--- config.mk ---
export PLATFORM = asap7
export DESIGN_NAME = xalu_nibble_seq
export DESIGN_NICKNAME = d
export VERILOG_FILES = /design/src/rtl/xalu_nibble_seq.sv
export SDC_FILE = /design/constraint.sdc
export NUM_CORES = 1
export LEC_CHECK = 0
export BUFFER_PORTS_ARGS = -buffer_cell BUFx2_ASAP7_75t_R
export CAP_MARGIN = 20
export CORE_MARGIN = 3
export CORE_UTILIZATION = 50
export CORNER = BC
export DETAILED_ROUTE_END_ITERATION = 7
export PLACE_DENSITY_LB_ADDON = 0.05
export SYNTH_ARGS = -nofsm -noshare
export SYNTH_HDL_FRONTEND = slang
export SYNTH_SLANG_ARGS = --single-unit
--- constraint.sdc ---
# times in ps, capacitances in fF
create_clock -name clk -period 190 [get_ports clk]
set_clock_uncertainty 10 [all_clocks]
set_input_delay 9.5 -clock clk [delete_from_list [all_inputs] [get_ports clk]]
set_output_delay 9.5 -clock clk [all_outputs]
set_load 10 [all_outputs]
--- src/rtl/xalu_nibble_seq.sv ---
// -----------------------------------------------------------------------------
// xalu_nibble_seq
//
// Purpose:
//   Sequences a 16-bit operation through an external, purely combinational
//   4-bit ALU slice. The slice is used once per nibble over four RUN cycles.
//   The carry or shift bit passes between nibbles through an internal
//   register. LSB-first order is used for every op except SHR, which runs
//   MSB-first so that the shift-in bit enters at the top of the word.
//
// Ports:
//   clk, rst                  clock, asynchronous active-high reset
//   start                     request an operation (sampled only in IDLE)
//   op[2:0]                   function code forwarded to the slice
//   opa[15:0], opb[15:0]      operands A and B
//   cin                       initial carry / shift-in bit
//   inv                       complement-output request (drives alu_com)
//   alu_a, alu_b, alu_f       nibble operands and function to the slice
//   alu_cir, alu_cil, alu_com slice right/left carry-in, complement mode
//   alu_d, alu_col, alu_cor   slice result and left/right carry-out
//   busy                      high while in RUN
//   done                      one-cycle completion pulse
//   result[15:0]              registered result
//   cout                      final carry / shift-out
//   zero                      result == 0
// -----------------------------------------------------------------------------
module xalu_nibble_seq (
    input  logic        clk,
    input  logic        rst,
    input  logic        start,
    input  logic [2:0]  op,
    input  logic [15:0] opa,
    input  logic [15:0] opb,
    input  logic        cin,
    input  logic        inv,
    output logic [3:0]  alu_a,
    output logic [3:0]  alu_b,
    output logic [2:0]  alu_f,
    output logic        alu_cir,
    output logic        alu_cil,
    output logic        alu_com,
    input  logic [3:0]  alu_d,
    input  logic        alu_col,
    input  logic        alu_cor,
    output logic        busy,
    output logic        done,
    output logic [15:0] result,
    output logic        cout,
    output logic        zero
);

    localparam logic [2:0] OP_ADD = 3'd0;
    localparam logic [2:0] OP_SHR = 3'd6;
    localparam logic [2:0] OP_SHL = 3'd7;

    typedef enum logic [1:0] {
        S_IDLE = 2'd0,
        S_RUN  = 2'd1,
        S_DONE = 2'd2
    } state_t;

    state_t      r_state;
    logic [1:0]  r_idx;
    logic [2:0]  r_op;
    logic [15:0] r_a;
    logic [15:0] r_b;
    logic        r_inv;
    logic        r_carry;
    logic [15:0] r_result;
    logic        r_busy;
    logic        r_done;

    logic        w_run;
    logic        w_is_shr;
    logic        w_is_left_carry;   // ADD/SHL chain carries leftwards
    logic [1:0]  w_nib;
    logic [3:0]  w_bit_ofs;
    logic        w_carry_next;

    assign w_run           = (r_state == S_RUN);
    assign w_is_shr        = (r_op == OP_SHR);
    assign w_is_left_carry = (r_op == OP_ADD) || (r_op == OP_SHL);

    // SHR walks from the top nibble down; everything else walks upward.
    assign w_nib     = w_is_shr ? (2'd3 - r_idx) : r_idx;
    assign w_bit_ofs = {w_nib, 2'b00};

    // Slice drive: all zero outside RUN so the slice sees a quiet bus.
    assign alu_a   = w_run ? r_a[w_bit_ofs +: 4] : 4'h0;
    assign alu_b   = w_run ? r_b[w_bit_ofs +: 4] : 4'h0;
    assign alu_f   = w_run ? r_op : 3'd0;
    assign alu_com = w_run & r_inv;
    assign alu_cir = w_run & w_is_left_carry & r_carry;
    assign alu_cil = w_run & w_is_shr & r_carry;

    // Carry chained to the next nibble; logic ops and pass-throughs break it.
    always_comb begin
        w_carry_next = 1'b0;
        if (w_is_left_carry) begin
            w_carry_next = alu_col;
        end else if (w_is_shr) begin
            w_carry_next = alu_cor;
        end
    end

    always_ff @(posedge clk or posedge rst) begin
        if (rst) begin
            r_state  <= S_IDLE;
            r_idx    <= 2'd0;
            r_op     <= 3'd0;
            r_a      <= 16'h0000;
            r_b      <= 16'h0000;
            r_inv    <= 1'b0;
            r_carry  <= 1'b0;
            r_result <= 16'h0000;
            r_busy   <= 1'b0;
            r_done   <= 1'b0;
        end else begin
            case (r_state)
                S_IDLE: begin
                    if (start) begin
                        r_op    <= op;
                        r_a     <= opa;
                        r_b     <= opb;
                        r_inv   <= inv;
                        r_carry <= cin;
                        r_idx   <= 2'd0;
                        r_busy  <= 1'b1;
                        r_state <= S_RUN;
                    end
                end
                S_RUN: begin
                    r_result[w_bit_ofs +: 4] <= alu_d;
                    r_carry <= w_carry_next;
                    r_idx   <= r_idx + 2'd1;
                    if (r_idx == 2'd3) begin
                        r_busy  <= 1'b0;
                        r_done  <= 1'b1;
                        r_state <= S_DONE;
                    end
                end
                S_DONE: begin
                    r_done  <= 1'b0;
                    r_state <= S_IDLE;
                end
                default: begin
                    r_busy  <= 1'b0;
                    r_done  <= 1'b0;
                    r_state <= S_IDLE;
                end
            endcase
        end
    end

    assign busy   = r_busy;
    assign done   = r_done;
    assign result = r_result;
    assign cout   = r_carry;
    assign zero   = (r_result == 16'h0000);

endmodule
Yosys cells after proc, flatten, opt, wreduce, memory -nomap -nowiden
Cells that the tools add are included.
- register bits: 59
- bits in latches: 0
- RAM bits: 0
- memory bits (read-only): 0
- input port bits: 46
- output and inout port bits: 34
- word-level logic and storage cells: 60
- memories kept: 0
- $add $sub $neg: 3
- multiply operators: 0
- div/mod/pow operators: 0
- $lt $le $gt $ge: 0
- eq/ne operators: 7
- shifts and indexed selects: 4
- multiplexer cells: 19
- bitwise logic cells: 7
- reductions and logical operators: 10
- operators by type and width (cell ; count):
    variable part select 16 x 5 -> 4 bit ; 2
    bitwise mux 16 bit ; 1
    logical NOT 16 bit ; 1
    variable shift 4 x 6 -> 16 bit, first input constant ; 1
    variable part select 4 x 6 -> 16 bit ; 1
    two-way mux 2 bit ; 4
    two-way mux 4 bit ; 2
    case mux 2 bit (2 select lines) ; 2
    AND reduction 2 bit ; 4
    == test 3 bit, second input constant ; 2
    two-way mux 1 bit ; 6
    negation 4 -> 6 bit ; 1
    AND 1 bit ; 5
    == test 2 bit, second input constant ; 2
    case mux 1 bit (2 select lines) ; 2
    logical NOT 3 bit ; 1
    two-way mux 3 bit ; 1
    case mux 1 bit (3 select lines) ; 1
    AND reduction 3 bit ; 1
    adder 2 x 1 -> 2 bit, second input constant ; 1
    == test 2 x 1 -> 1 bit, second input constant ; 1
    logical NOT 2 bit ; 1
    != test 2 x 1 -> 1 bit, second input constant ; 1
    != test 2 bit, second input constant ; 1
    4 further kinds ; 5

Longest topological paths before layout
Gate-level depths: netlist (run 1).
- depth in word-level cells: 5
- mapped depth: 8
- depth with buffers taken out: 5

Worst setup path before layout (run 1)
No wires, ideal clock.
- path kind: register -> output
- start: register r_idx[0]
- end: output port alu_a[3]
- data arrival time: 191.8 ps
- data required time: 170.5 ps
- slack: -21.3 ps
- stages on the path, launching flop included: 8
- buffers on the path: 2
- cell sequence: DFFASRHQNx1 BUFx6f OR2x2 BUFx6f OR4x1 AND2x2 OAI22x1 AO21x1
- cells in the longest elaborated chain, start to end: 4
- RTL lines (item ; RTL line ; RTL):
    start, declared ; 63 ; logic [1:0] r_idx;
    start signal, assigned ; 135 ; r_idx <= r_idx + 2'd1;
    subtractor 2 bit ; 85 ; assign w_nib = w_is_shr ? (2'd3 - r_idx) : r_idx;
    two-way mux 2 bit * ; 85 ;
    variable part select 16 x 5 -> 4 bit * ; 89 ; assign alu_a = w_run ? r_a[w_bit_ofs +: 4] : 4'h0;
    two-way mux 4 bit * ; 89 ;
    end, declared ; 36 ; output logic [3:0] alu_a,
Every way passes the cells marked *; elsewhere a longest branch is shown, timed or not.

Worst setup path after layout (run 1)
- start: register r_idx[0]
- end: output port alu_b[2]
- cells in the longest elaborated chain, start to end: 4
- RTL lines (item ; RTL line ; RTL):
    subtractor 2 bit ; 85 ;
    two-way mux 2 bit * ; 85 ;
    variable part select 16 x 5 -> 4 bit * ; 90 ; assign alu_b = w_run ? r_b[w_bit_ofs +: 4] : 4'h0;
    two-way mux 4 bit * ; 90 ;
    end, declared ; 37 ; output logic [3:0] alu_b,
Marked as above.

==> results of run 1 <==
## through the flow
step	setup TNS [ps]	std cells
2_1_floorplan	-107.2	358
3_3_place_gp	-240.5	516
3_5_place_dp	-289.1	516
4_1_cts	-674.5	644
5_1_grt	-901.4	687
6_report	-781.8	687
## state kept, by name, summed over array words and instances, names as in the netlist
| signal | cells |
|---|---|
| r_op | 3 |
| r_inv | 1 |
| busy | 1 |
| r_a | 16 |
| r_b | 16 |
| done | 1 |
| cout | 1 |
| r_state | 2 |
| result | 16 |
| r_idx | 2 |
## timing repair
| action | 4_1_cts | 5_1_grt |
|---|---|---|
| endpoints found under the setup margin | 31 | 32 |
| resized for setup | 48 | 15 |
| hold buffers | 108 | 35 |
| hold endpoints to repair | 76 | 29 |
| setup buffers | 5 | 6 |
| gates cloned | 0 | 2 |
| pin swaps | 10 | 12 |
## area by class of cell
type / instances / area (sq um)
inverter: 25 / 1.152
multi-input combinational: 199 / 20.73
clock buffer: 12 / 1.356
tap: 68 / 1.983
sequential: 59 / 22.37
timing repair buffer: 261 / 21.18
fill: 357 / 14.57
tie: 59 / 2.581
clock inverter: 4 / 0.3353
## routing by layer
metal  share of wire [%]  vias up  GRT usage (%)
M7                     0        -              0
M6                     0        0              0
M5                   5.7        0          2.758
M4                    15       56          3.944
M3                    47      315          11.26
M2                    32     2295          12.37
M1                     -     1587              -
## final timing paths
path                          start          to  slack [ps]  depth (start not counted)
hold / removal                start        cout           1                          4
max in group asynchronous       rst     r_b[10]         137                          6
setup reg to reg            r_op[2]  result[14]         -27                          6
setup / recovery           r_idx[0]    alu_b[2]         -63                          6
hold reg to reg                busy        busy          38                          2
min in group asynchronous       rst     r_op[0]           4                          6
## cells by family after synthesis
| kind of cell | synth area share (%) |
|---|---|
| AO/OA/AOI/OAI | 24.68 |
| AND/OR/NAND/NOR | 19.35 |
| other | 0.09756 |
| flip-flops | 49.89 |
| buffers and inverters | 5.984 |
## power by group
| group | switching (W) | internal (W) | total (W) |
|---|---|---|---|
| registers | 0.000211 | 0.000824 | 0.00103 |
| clock network | 0.000197 | 0.000183 | 0.000379 |
| logic | 0.00145 | 0.00123 | 0.00268 |
## cells in the mapped netlist (all sizes together)
master / instances / share of area [%]
DFFASRHQN: 59 / 50
OA21: 53 / 12
NAND2: 46 / 9.0
INV: 25 / 2.4
AO21: 23 / 4.5
BUF: 17 / 3.5
NOR2: 11 / 2.3
AND2: 9 / 1.8
AND3: 8 / 1.6
OAI22: 7 / 2.3
OR3: 7 / 1.4
OA22: 6 / 2.0
OR2: 6 / 1.2
AND4: 4 / 0.91
OAI21: 4 / 1.0
AOI21: 3 / 0.78
OA211: 3 / 0.78
OR4: 2 / 0.46
AND5: 1 / 0.26
AO211: 1 / 0.52
AOI211: 1 / 0.39
NAND3: 1 / 0.36
OA222: 1 / 0.39
OR5: 1 / 0.26
TIEHI: 1 / 0.098
## worst register-to-register path: stages, from the launching register on
cell and delay, ps:
DFFASRHQNx1 58, BUFx3 21, OR4x2 42, BUFx3 21, AO21x2 25, NAND2x1 12
OA21x2 17
==> impl_results.md, run 1 <==
- Gr ovfl total: 0
- RePlAce Congestion: 0.5740
- Worst Max-Slew Pin Slew: 67.65 ps
- Clock sinks: 59
- Fin area: around 72 sq um
- Final Max Tran Viols: 0
- DR WL/cell: roughly 2.0 microns
- Final HPWL DP: 892 microns
- RSZ-0062 raised after global routing: true
- Synth Warn #: 1
- Antenna fix cells: 0
- Synth-to-Final Area Change: 59.90%
- Cells along the critical path: OR2x2 > BUFx3 > OR3x1 > OA211x2 > AOI21x1 > BUFx6f
- CTS tree: built
- Outcome: finished, violations left
- ANT nets after route: 0
- DP Area: between 50 and 60 sq um
- Starting Density: 51.98%
- Root buffer cell: BUFx2
- Worst skew pair latency: between 40 and 50 ps
- WL M2: roughly 450 microns
- Crit path launch type: flip-flop
- Clock Path Buffers: 2
- Syn Area/Cell: 0.1494 sq um
- DRT Wirelength: 1.383 mm
- Pwr Density: ~57000 nW/um^2
- Final Critical Period: 252.8 ps
- Setup violations, final: 25
- Gr usage total: 6.154%
- Tcrit/Tclk final: 133.0%
- DR DRC count: 0
- # IOs: 80
- CP Capture Type: output port
- Number of max-cap violations: 0
- Area of the mapped netlist: 44.83 sq um
- Worst slack, placed: -23.08 ps
- Final Power: 0.004091 W
- Wire length on M4: 202 microns
- CP peak stage delay: 59 ps
- HP Class: input pin to flip-flop
- Clk pin slew, worst setup/hold paths: 25 ps
- FMAX: 3956 MHz
- Share of layout cells above drive strength 1: 60.90%
- Top delay family on crit path: flip-flops
- Critical path's slowest cell: DFFASRHQNx1
- First-pass GRT wire length: 1.922 mm
- DR iter-0 viols: 90
- Hold slack: 1.480 ps
- Avg Vias per Cell: 6.191
- Buf+Inv Stages, Crit Path: 2
- Vias in the first global route: approximately 3800
- Final Util: about 83%
- Crit path kind: flip-flop to output port
- Most common cell after layout, fill and taps aside: BUFx2
- Largest net degree at the start of global routing: slightly above 40
- Worst EP arrival: 233 ps
- Failing checks: negative setup slack
- Commonest non-fill, non-tap cells in the layout: BUFx2 (216), DFFASRHQNx1 (59), TIEHIx1 (59)
- Distinct cells, synth: 28
- Leakage: approximately 39 nW
- Die ar.: around 240 sq um
- Final worst setup slack: -62.76 ps
- Inserted Clock Buffers: 9
- Max-Slew Margin vs Limit: 78.86%
- Seq cells post-synth: 59
- Worst vdd ir: 16.21 mV
- Row count: 34
- WL M3: between 600 and 700 microns
- H-tree Lvls: 3
- Sequential share of the synthesized area: 49.89%
- Core area: 86.26 sq um
- Critical Path RT: 171 ps
- Die height: 15.47 microns
- IO buf count: 79
- Critical path peak fanout: 5
- Final hold vios: 0
- Die width: 15.47 microns
- NumNets Final: 660
- Post-Syn Instances: 300
- DR pass1 iterations: 4
- DR vias: 4253
Power figures use the tool's default switching activity.
==> run 2: changes to the inputs <==
--- a/config.mk
+++ b/config.mk
@@ -15,3 +15,4 @@
 export SYNTH_ARGS = -nofsm -noshare
 export SYNTH_HDL_FRONTEND = slang
 export SYNTH_SLANG_ARGS = --single-unit
+export TNS_END_PERCENT = 50
==> run 2 against run 1 <==
  * The flow still finishes with violations (negative setup slack)
  * Final area down 0.61%
  * Global-route usage up 0.16 points
  * Utilization down 0.51 points
  * Routed wire length up 0.94%
  * Final cell count down 0.44%
  * Sequential power about the same
  * Worst hold slack better by 1.3 ps
  * Die area unchanged
  * Largest cell class unchanged
  * Highest routed layer unchanged
==> impl_results.md, run 2 (synthesized netlist as in run 1, its figures left out) <==
- Outcome: finished, violations left
- Failing checks: negative setup slack
- DR pass1 iterations: 4 (unchanged)
- Critical Path RT: 171 ps (about the same)
- Synth-to-Final Area Change: 58.93%
- Pint: 0.002312 W (+3.4%)
- Hold wc startpoint: opa[7]
- DR DRC count: 0 (unchanged)
- Tcrit/Tclk final: 132.6% (-0.46 points)
- Final HPWL DP: 882.2 microns (-1.1%)
- FILL cells: 406 (+14%)
- Sequential Power Share: 24.8% (-0.5 points)
- CP Capture Type: output port
- Final Power: 0.004169 W (+1.9%)
- Starting Density: 51.98% (unchanged)
- Commonest non-fill, non-tap cells in the layout: BUFx2 (214), DFFASRHQNx1 (59), TIEHIx1 (59)
- Die width: 15.47 microns (unchanged)
- DR iter-0 viols: 87 (-3.3%)
- # IOs: 80 (unchanged)
- IO buf count: 79 (unchanged)
- Final hold vios: 0 (unchanged)
- Clk pin slew, worst setup/hold paths: 26 ps (about the same)
- RSZ-0062 raised after global routing: true
- Comb power frac: 67.2% (+1.8 points)
- Clock power frac: 8.0% (-1.3 points)
- Worst flop-to-flop path startpoint: r_op[1]
- Final Critical Period: 251.9 ps (-0.8831 ps)
- Worst r2r dst: result[8]
- Gr usage total: 6.316% (+0.16 points)
- Vias in the first global route: 3810 (+1.2%)
- Leakage: 38.65 nW (-1.0%)
- Final Max Tran Viols: 0 (unchanged)
- Antenna fix cells: 0 (unchanged)
- Hold Path Sink: r_a[7]
- Largest net degree at the start of global routing: 42 (+2.4%)
- Inserted Clock Buffers: 9 (unchanged)
- Worst skew pair latency: 44 ps (about the same)
- Number of max-cap violations: 0 (unchanged)
- Worst EP arrival: 232 ps (about the same)
- FMAX: 3970 MHz (+0.35%)
- H-tree Lvls: 3 (unchanged)
- R2R setup slack: -15 ps (+12 ps)
- Worst hold path depth: 5 (+1)
- Avg Vias per Cell: 6.278 (+1.4%)
- Share of layout cells above drive strength 1: 60.71% (-0.19 points)
- Pwr Density: 58520 nW/um^2 (+2.5%)
- Die ar.: 239.3 sq um (unchanged)
- Clock sinks: 59 (unchanged)
- RePlAce Congestion: 0.5689 (-0.89%)
- Final Util: 82.61% (-0.51 points)
- Crit path launch type: flip-flop
- HP Class: input pin to flip-flop
- Fin Setup TNS: -732.5 ps (+49.31 ps)
- Sw frac: 44.54% (-0.81 points)
- Setup violations, final: 43 (+72%)
- Worst slack, placed: -22.91 ps (+0.1671 ps)
- CTS tree: built
- Max-Slew Margin vs Limit: 78.54% (-0.32 points)
- M3 usage: 11.89% (+0.64 points)
- DR WL/cell: 2.041 microns (+1.4%)
- GR M2 Demand/Resource: 13.47% (+1.1 points)
- Core area: 86.26 sq um (unchanged)
- Gr ovfl total: 0 (unchanged)
- Root buffer cell: BUFx2
- Critical path peak fanout: 7 (+2)
- Worst Max-Slew Pin Slew: 68.66 ps (+1.015 ps)
- Clock Path Buffers: 2 (unchanged)
- ANT nets after route: 0 (unchanged)
- Most common cell after layout, fill and taps aside: BUFx2
- Final worst setup slack: -61.88 ps (+0.8831 ps)
- Worst vdd ir: 16.27 mV (+0.37%)
- NumNets Final: 658 (-0.30%)
- DRT Wirelength: 1.396 mm (+0.94%)
- Row count: 34 (unchanged)
- M4 Usage GRT: 3.152% (-0.79 points)
- Worst reg-to-reg path cell count: 7 (+1)
- Die height: 15.47 microns (unchanged)
- Switching pwr: 0.001857 W (about the same)
- DR vias: 4294 (+0.96%)
- Most Crowded Layer GR: M2
- Crit path kind: flip-flop to output port
- First-pass GRT wire length: 1.953 mm (+1.6%)
run 2: changes by cell type in the layout (fill, tap and decap cells not counted), moves of 2 or more:
cell    before  now
BUFx3       30   34
BUFx6f      23   21
BUFx2      216  214
BUFx8        0    2
BUFx12       3    1
run 2: layer usage:
layer,up-vias,routed length (microns)
M1,1580,-
M4,52,179
M6,0,0
M7,-,0
M3,317,686
M5,0,67
M2,2345,462
run 2: worst max path at each step:
stage	from	end	slack, ps	depth (start not counted)
final	r_op[1]	alu_b[2]	-62	7
after global routing	r_op[1]	alu_b[2]	-68	7
after CTS	r_op[1]	alu_b[2]	-60	7
after detailed placement	r_op[1]	alu_a[3]	-23	6
after global placement	r_op[1]	alu_a[3]	-20	6
after floorplan	r_idx[0]	result[0]	-9	8
run 2: power by group through the flow:
stage                     combinational, W  clock, W  sequential, W
after floorplan                    0.00186         0        0.00101
after global placement             0.00227         0        0.00104
after detailed placement           0.00229         0        0.00104
after CTS                          0.00269  0.000329        0.00103
after global routing               0.00289  0.000348        0.00104
final                              0.00280  0.000335        0.00103
run 2: worst max-delay path, cell delays in order (launching register included):
cell         delay, ps
DFFASRHQNx1         49
BUFx3               19
NOR2x2              13
AND4x2              33
NOR2x2              18
OA22x2              24
AOI21x1             11
BUFx6f              18
run 2: layout make-up:
type / instances / area (sq um) / share of cell area, %
Timing Repair Buffer: 260 / 21.16 / 29.69
Tie cell: 59 / 2.581 / 3.622
Tap cell: 68 / 1.983 / 2.783
Clock inverter: 1 / 0.07290 / 0.1023
Sequential cell: 59 / 22.37 / 31.39
Clock buffer: 14 / 1.385 / 1.944
Inverter: 25 / 1.137 / 1.596
Multi-Input combinational cell: 198 / 20.57 / 28.87
run 2: metrics by stage:
stage          instances  area [sq um]  hold slack (ps)
2_1_floorplan        358         47.60            2.416
3_3_place_gp         518         56.70            13.38
3_5_place_dp         518         56.70            14.16
4_1_cts              652         68.29           -28.98
5_1_grt              684         71.25          0.01311
6_report             684         71.25            2.777
run 2: repair_timing:
action                     4_1_cts  5_1_grt
setup endpoints to repair       30       57
hold buffers                   110       29
gates resized for setup         50       16
setup buffers                    9        5
hold endpoints to repair        75       29
pin swaps                       13        6
==> run 3: changes to the inputs <==
--- a/config.mk
+++ b/config.mk
@@ -5,12 +5,12 @@
 export SDC_FILE = /design/constraint.sdc
 export NUM_CORES = 1
 export LEC_CHECK = 0
-export BUFFER_PORTS_ARGS = -buffer_cell BUFx2_ASAP7_75t_R
 export CAP_MARGIN = 20
 export CORE_MARGIN = 3
-export CORE_UTILIZATION = 50
+export CORE_UTILIZATION = 57
 export CORNER = BC
 export DETAILED_ROUTE_END_ITERATION = 7
+export DONT_BUFFER_PORTS = 1
 export PLACE_DENSITY_LB_ADDON = 0.05
 export SYNTH_ARGS = -nofsm -noshare
 export SYNTH_HDL_FRONTEND = slang
==> run 3 against run 2 <==
  * Register-to-register slack lost 5 ps
  * Final cell count down 3.5%
  * Worst hold slack got worse by 1.6 ps
  * Highest routed layer unchanged
  * Critical path type unchanged
  * Critical path depth fell by 1
  * Count of clock-buffer cells in the layout shrank 1
  * The run still ends with negative setup slack unresolved
  * Worst setup slack worse by 4.1 ps
  * Via count is 7.5% higher
  * Sequential power hardly changed
  * Maximum frequency is 1.6% lower
  * Largest cell class unchanged
==> impl_results.md, run 3 (synthesized netlist as in run 1, its figures left out) <==
- Starting Density: 60.86% (+8.9 points)
- IO buf count: 0 (-100%)
- Worst skew pair latency: 46 ps (+2 ps)
- First-pass GRT wire length: 1.967 mm (+0.72%)
- Crit path kind: flip-flop to output port
- FF+latch area: 22.37 sq um (unchanged)
- WL M2: 452 microns (-2.2%)
- Largest net degree at the start of global routing: 60 (+43%)
- Worst slack, placed: -13.04 ps (+9.872 ps)
- Outcome: finished, violations left
- Critical path peak fanout: 7 (unchanged)
- FILL cells: 146 (-64%)
- Final hold vios: 0 (unchanged)
- RePlAce Congestion: 0.5404 (-5.0%)
- Synth-to-Final Area Change: 55.61%
- Final Critical Period: 255.9 ps (+4.062 ps)
- Failing checks: negative setup slack
- Vias in the first global route: 3700 (-2.9%)
- DR pass1 iterations: 4 (unchanged)
- Critical Path RT: 171 ps (about the same)
- R2R setup slack: -20 ps (-5 ps)
- Critical path's slowest cell: DFFASRHQNx1
- CP Capture Type: output port
- Row count: 31 (-8.8%)
- Worst reg-to-reg path cell count: 7 (unchanged)
- CP peak stage delay: 59 ps (+10 ps)
- Commonest non-fill, non-tap cells in the layout: BUFx2 (185), DFFASRHQNx1 (59), TIEHIx1 (59)
- Final worst setup slack: -65.94 ps (-4.062 ps)
- Worst vdd ir: 17.37 mV (+6.8%)
- # IOs: 80 (unchanged)
- Wire length on M4: 332 microns (+85%)
- Crit path launch type: flip-flop
- Layout Cells excl Fill: 660 (-3.5%)
- DRT Wirelength: 1.700 mm (+22%)
- Final HPWL DP: 854.7 microns (-3.1%)
- Gr ovfl total: 0 (unchanged)
- NumNets Final: 641 (-2.6%)
- Core area: 73.67 sq um (-15%)
- Die ar.: 221.1 sq um (-7.6%)
- Placed cell count: 455 (-12%)
- RSZ-0062 raised after global routing: true
- DR iter-0 viols: 112 (+29%)
- Top delay family on crit path: flip-flops
- Leakage: 38.28 nW (-0.98%)
- CTS tree: built
- Multi-input logic area: 20.67 sq um (+0.50%)
- DR vias: 4616 (+7.5%)
- Gr usage total: 6.884% (+0.57 points)
- Share of layout cells above drive strength 1: 59.36% (-1.3 points)
- Final Max Tran Viols: 0 (unchanged)
- Pwr Density: 60070 nW/um^2 (+2.6%)
- Tcrit/Tclk final: 134.7% (+2.1 points)
- Cells along the critical path: BUFx3 > OR5x1 > AND2x4 > OA22x2 > AOI21x1 > BUFx6f
- Hold Path Sink: r_op[1]
- Clock Path Buffers: 2 (unchanged)
- DR DRC count: 0 (unchanged)
- ANT nets after route: 0 (unchanged)
- Avg Vias per Cell: 6.994 (+11%)
- Worst Max-Slew Pin Slew: 209.4 ps (+140.7 ps)
- HP Class: input pin to flip-flop
- WL M3: 834 microns (+22%)
- Worst EP arrival: 236 ps (+4 ps)
- Root buffer cell: BUFx2
- DR WL/cell: 2.576 microns (+26%)
- Die height: 14.87 microns (-3.9%)
- Antenna fix cells: 0 (unchanged)
- Buf+Inv Stages, Crit Path: 2 (unchanged)
- Worst hold path depth: 5 (unchanged)
- Worst r2r dst: result[9]
- Setup violations, final: 31 (-28%)
- Hold wc startpoint: op[1]
- Clock sinks: 59 (unchanged)
- Most common cell after layout, fill and taps aside: BUFx2
- Max-Slew Margin vs Limit: 34.57% (-44 points)
- Die width: 14.87 microns (-3.9%)
- H-tree Lvls: 3 (unchanged)
- Clk pin slew, worst setup/hold paths: 26 ps (about the same)
- Worst flop-to-flop path startpoint: r_op[1]
- FMAX: 3907 MHz (-1.6%)
- Number of max-cap violations: 0 (unchanged)
- Inserted Clock Buffers: 9 (unchanged)
run 3: cell count changes in the layout (fill, tap and decap cells not counted), sizes merged:
cell  previous run  this run
BUF            274       256
run 3: final cells by class:
cell class	instances	share of cell area [%]
repair buffers	243	28.26
clock inverters	1	0.1045
well taps	62	2.591
tie cells	59	3.699
clock buffers	13	2.027
flip-flops and latches	59	32.06
multi-input cells	198	29.63
inverters	25	1.630
run 3: repair_timing:
item	in CTS	in global routing
resized for setup	12	7
setup buffers	9	7
pin swaps	8	9
hold buffers	102	74
hold endpoints to repair	116	24
setup endpoints to repair	30	45
run 3: worst max path at each step:
stage	start	endpoint	slack, ps	cells after the start
floorplan	r_idx[0]	result[0]	-9	8
global placement	r_op[1]	alu_b[2]	-10	7
detailed placement	r_idx[0]	alu_b[2]	-13	6
CTS	r_idx[0]	alu_b[2]	-58	6
global route	r_op[2]	alu_b[2]	-69	6
finish	r_op[1]	alu_b[2]	-66	6
run 3: report_power, final:
part	internal (W)	switching, W
sequential	0.000825	0.000221
clock	0.000171	0.000178
combinational	0.00126	0.00154
run 3: worst reg2reg max path: stages, from the launching register on:
cell and delay (ps):
DFFASRHQNx1 58, NOR2x2 23, AND4x2 23, BUFx3 15, OAI21x1 15, BUFx3 20, OR2x2 15, OA21x2 16
run 3: through the flow:
| stage | utilization (%) | setup TNS (ps) | total power (W) | hold WS, ps | area [sq um] |
|---|---|---|---|---|---|
| global route | 94.70 | -882.3 | 0.004264 | -0.1990 | 69.77 |
| global placement | 72.29 | -135.8 | 0.003310 | 3.382 | 53.26 |
| CTS | 86.11 | -583.8 | 0.003869 | -33.72 | 63.44 |
| floorplan | - | -108.8 | 0.002870 | 2.416 | 47.60 |
| finish | 94.70 | -824.4 | 0.004191 | 1.192 | 69.77 |
| detailed placement | 72.29 | -211.7 | 0.003334 | 3.500 | 53.26 |
run 3: metal layers:
metal | vias to the layer above | part of all wire (%) | track usage [%]
M1 | 1545 | - | -
M2 | 2377 | 27 | 12.87
M3 | 619 | 49 | 13.25
M4 | 75 | 20 | 4.367
M5 | 0 | 4.8 | 3.317
M6 | 0 | 0 | 0
M7 | - | 0 | 0
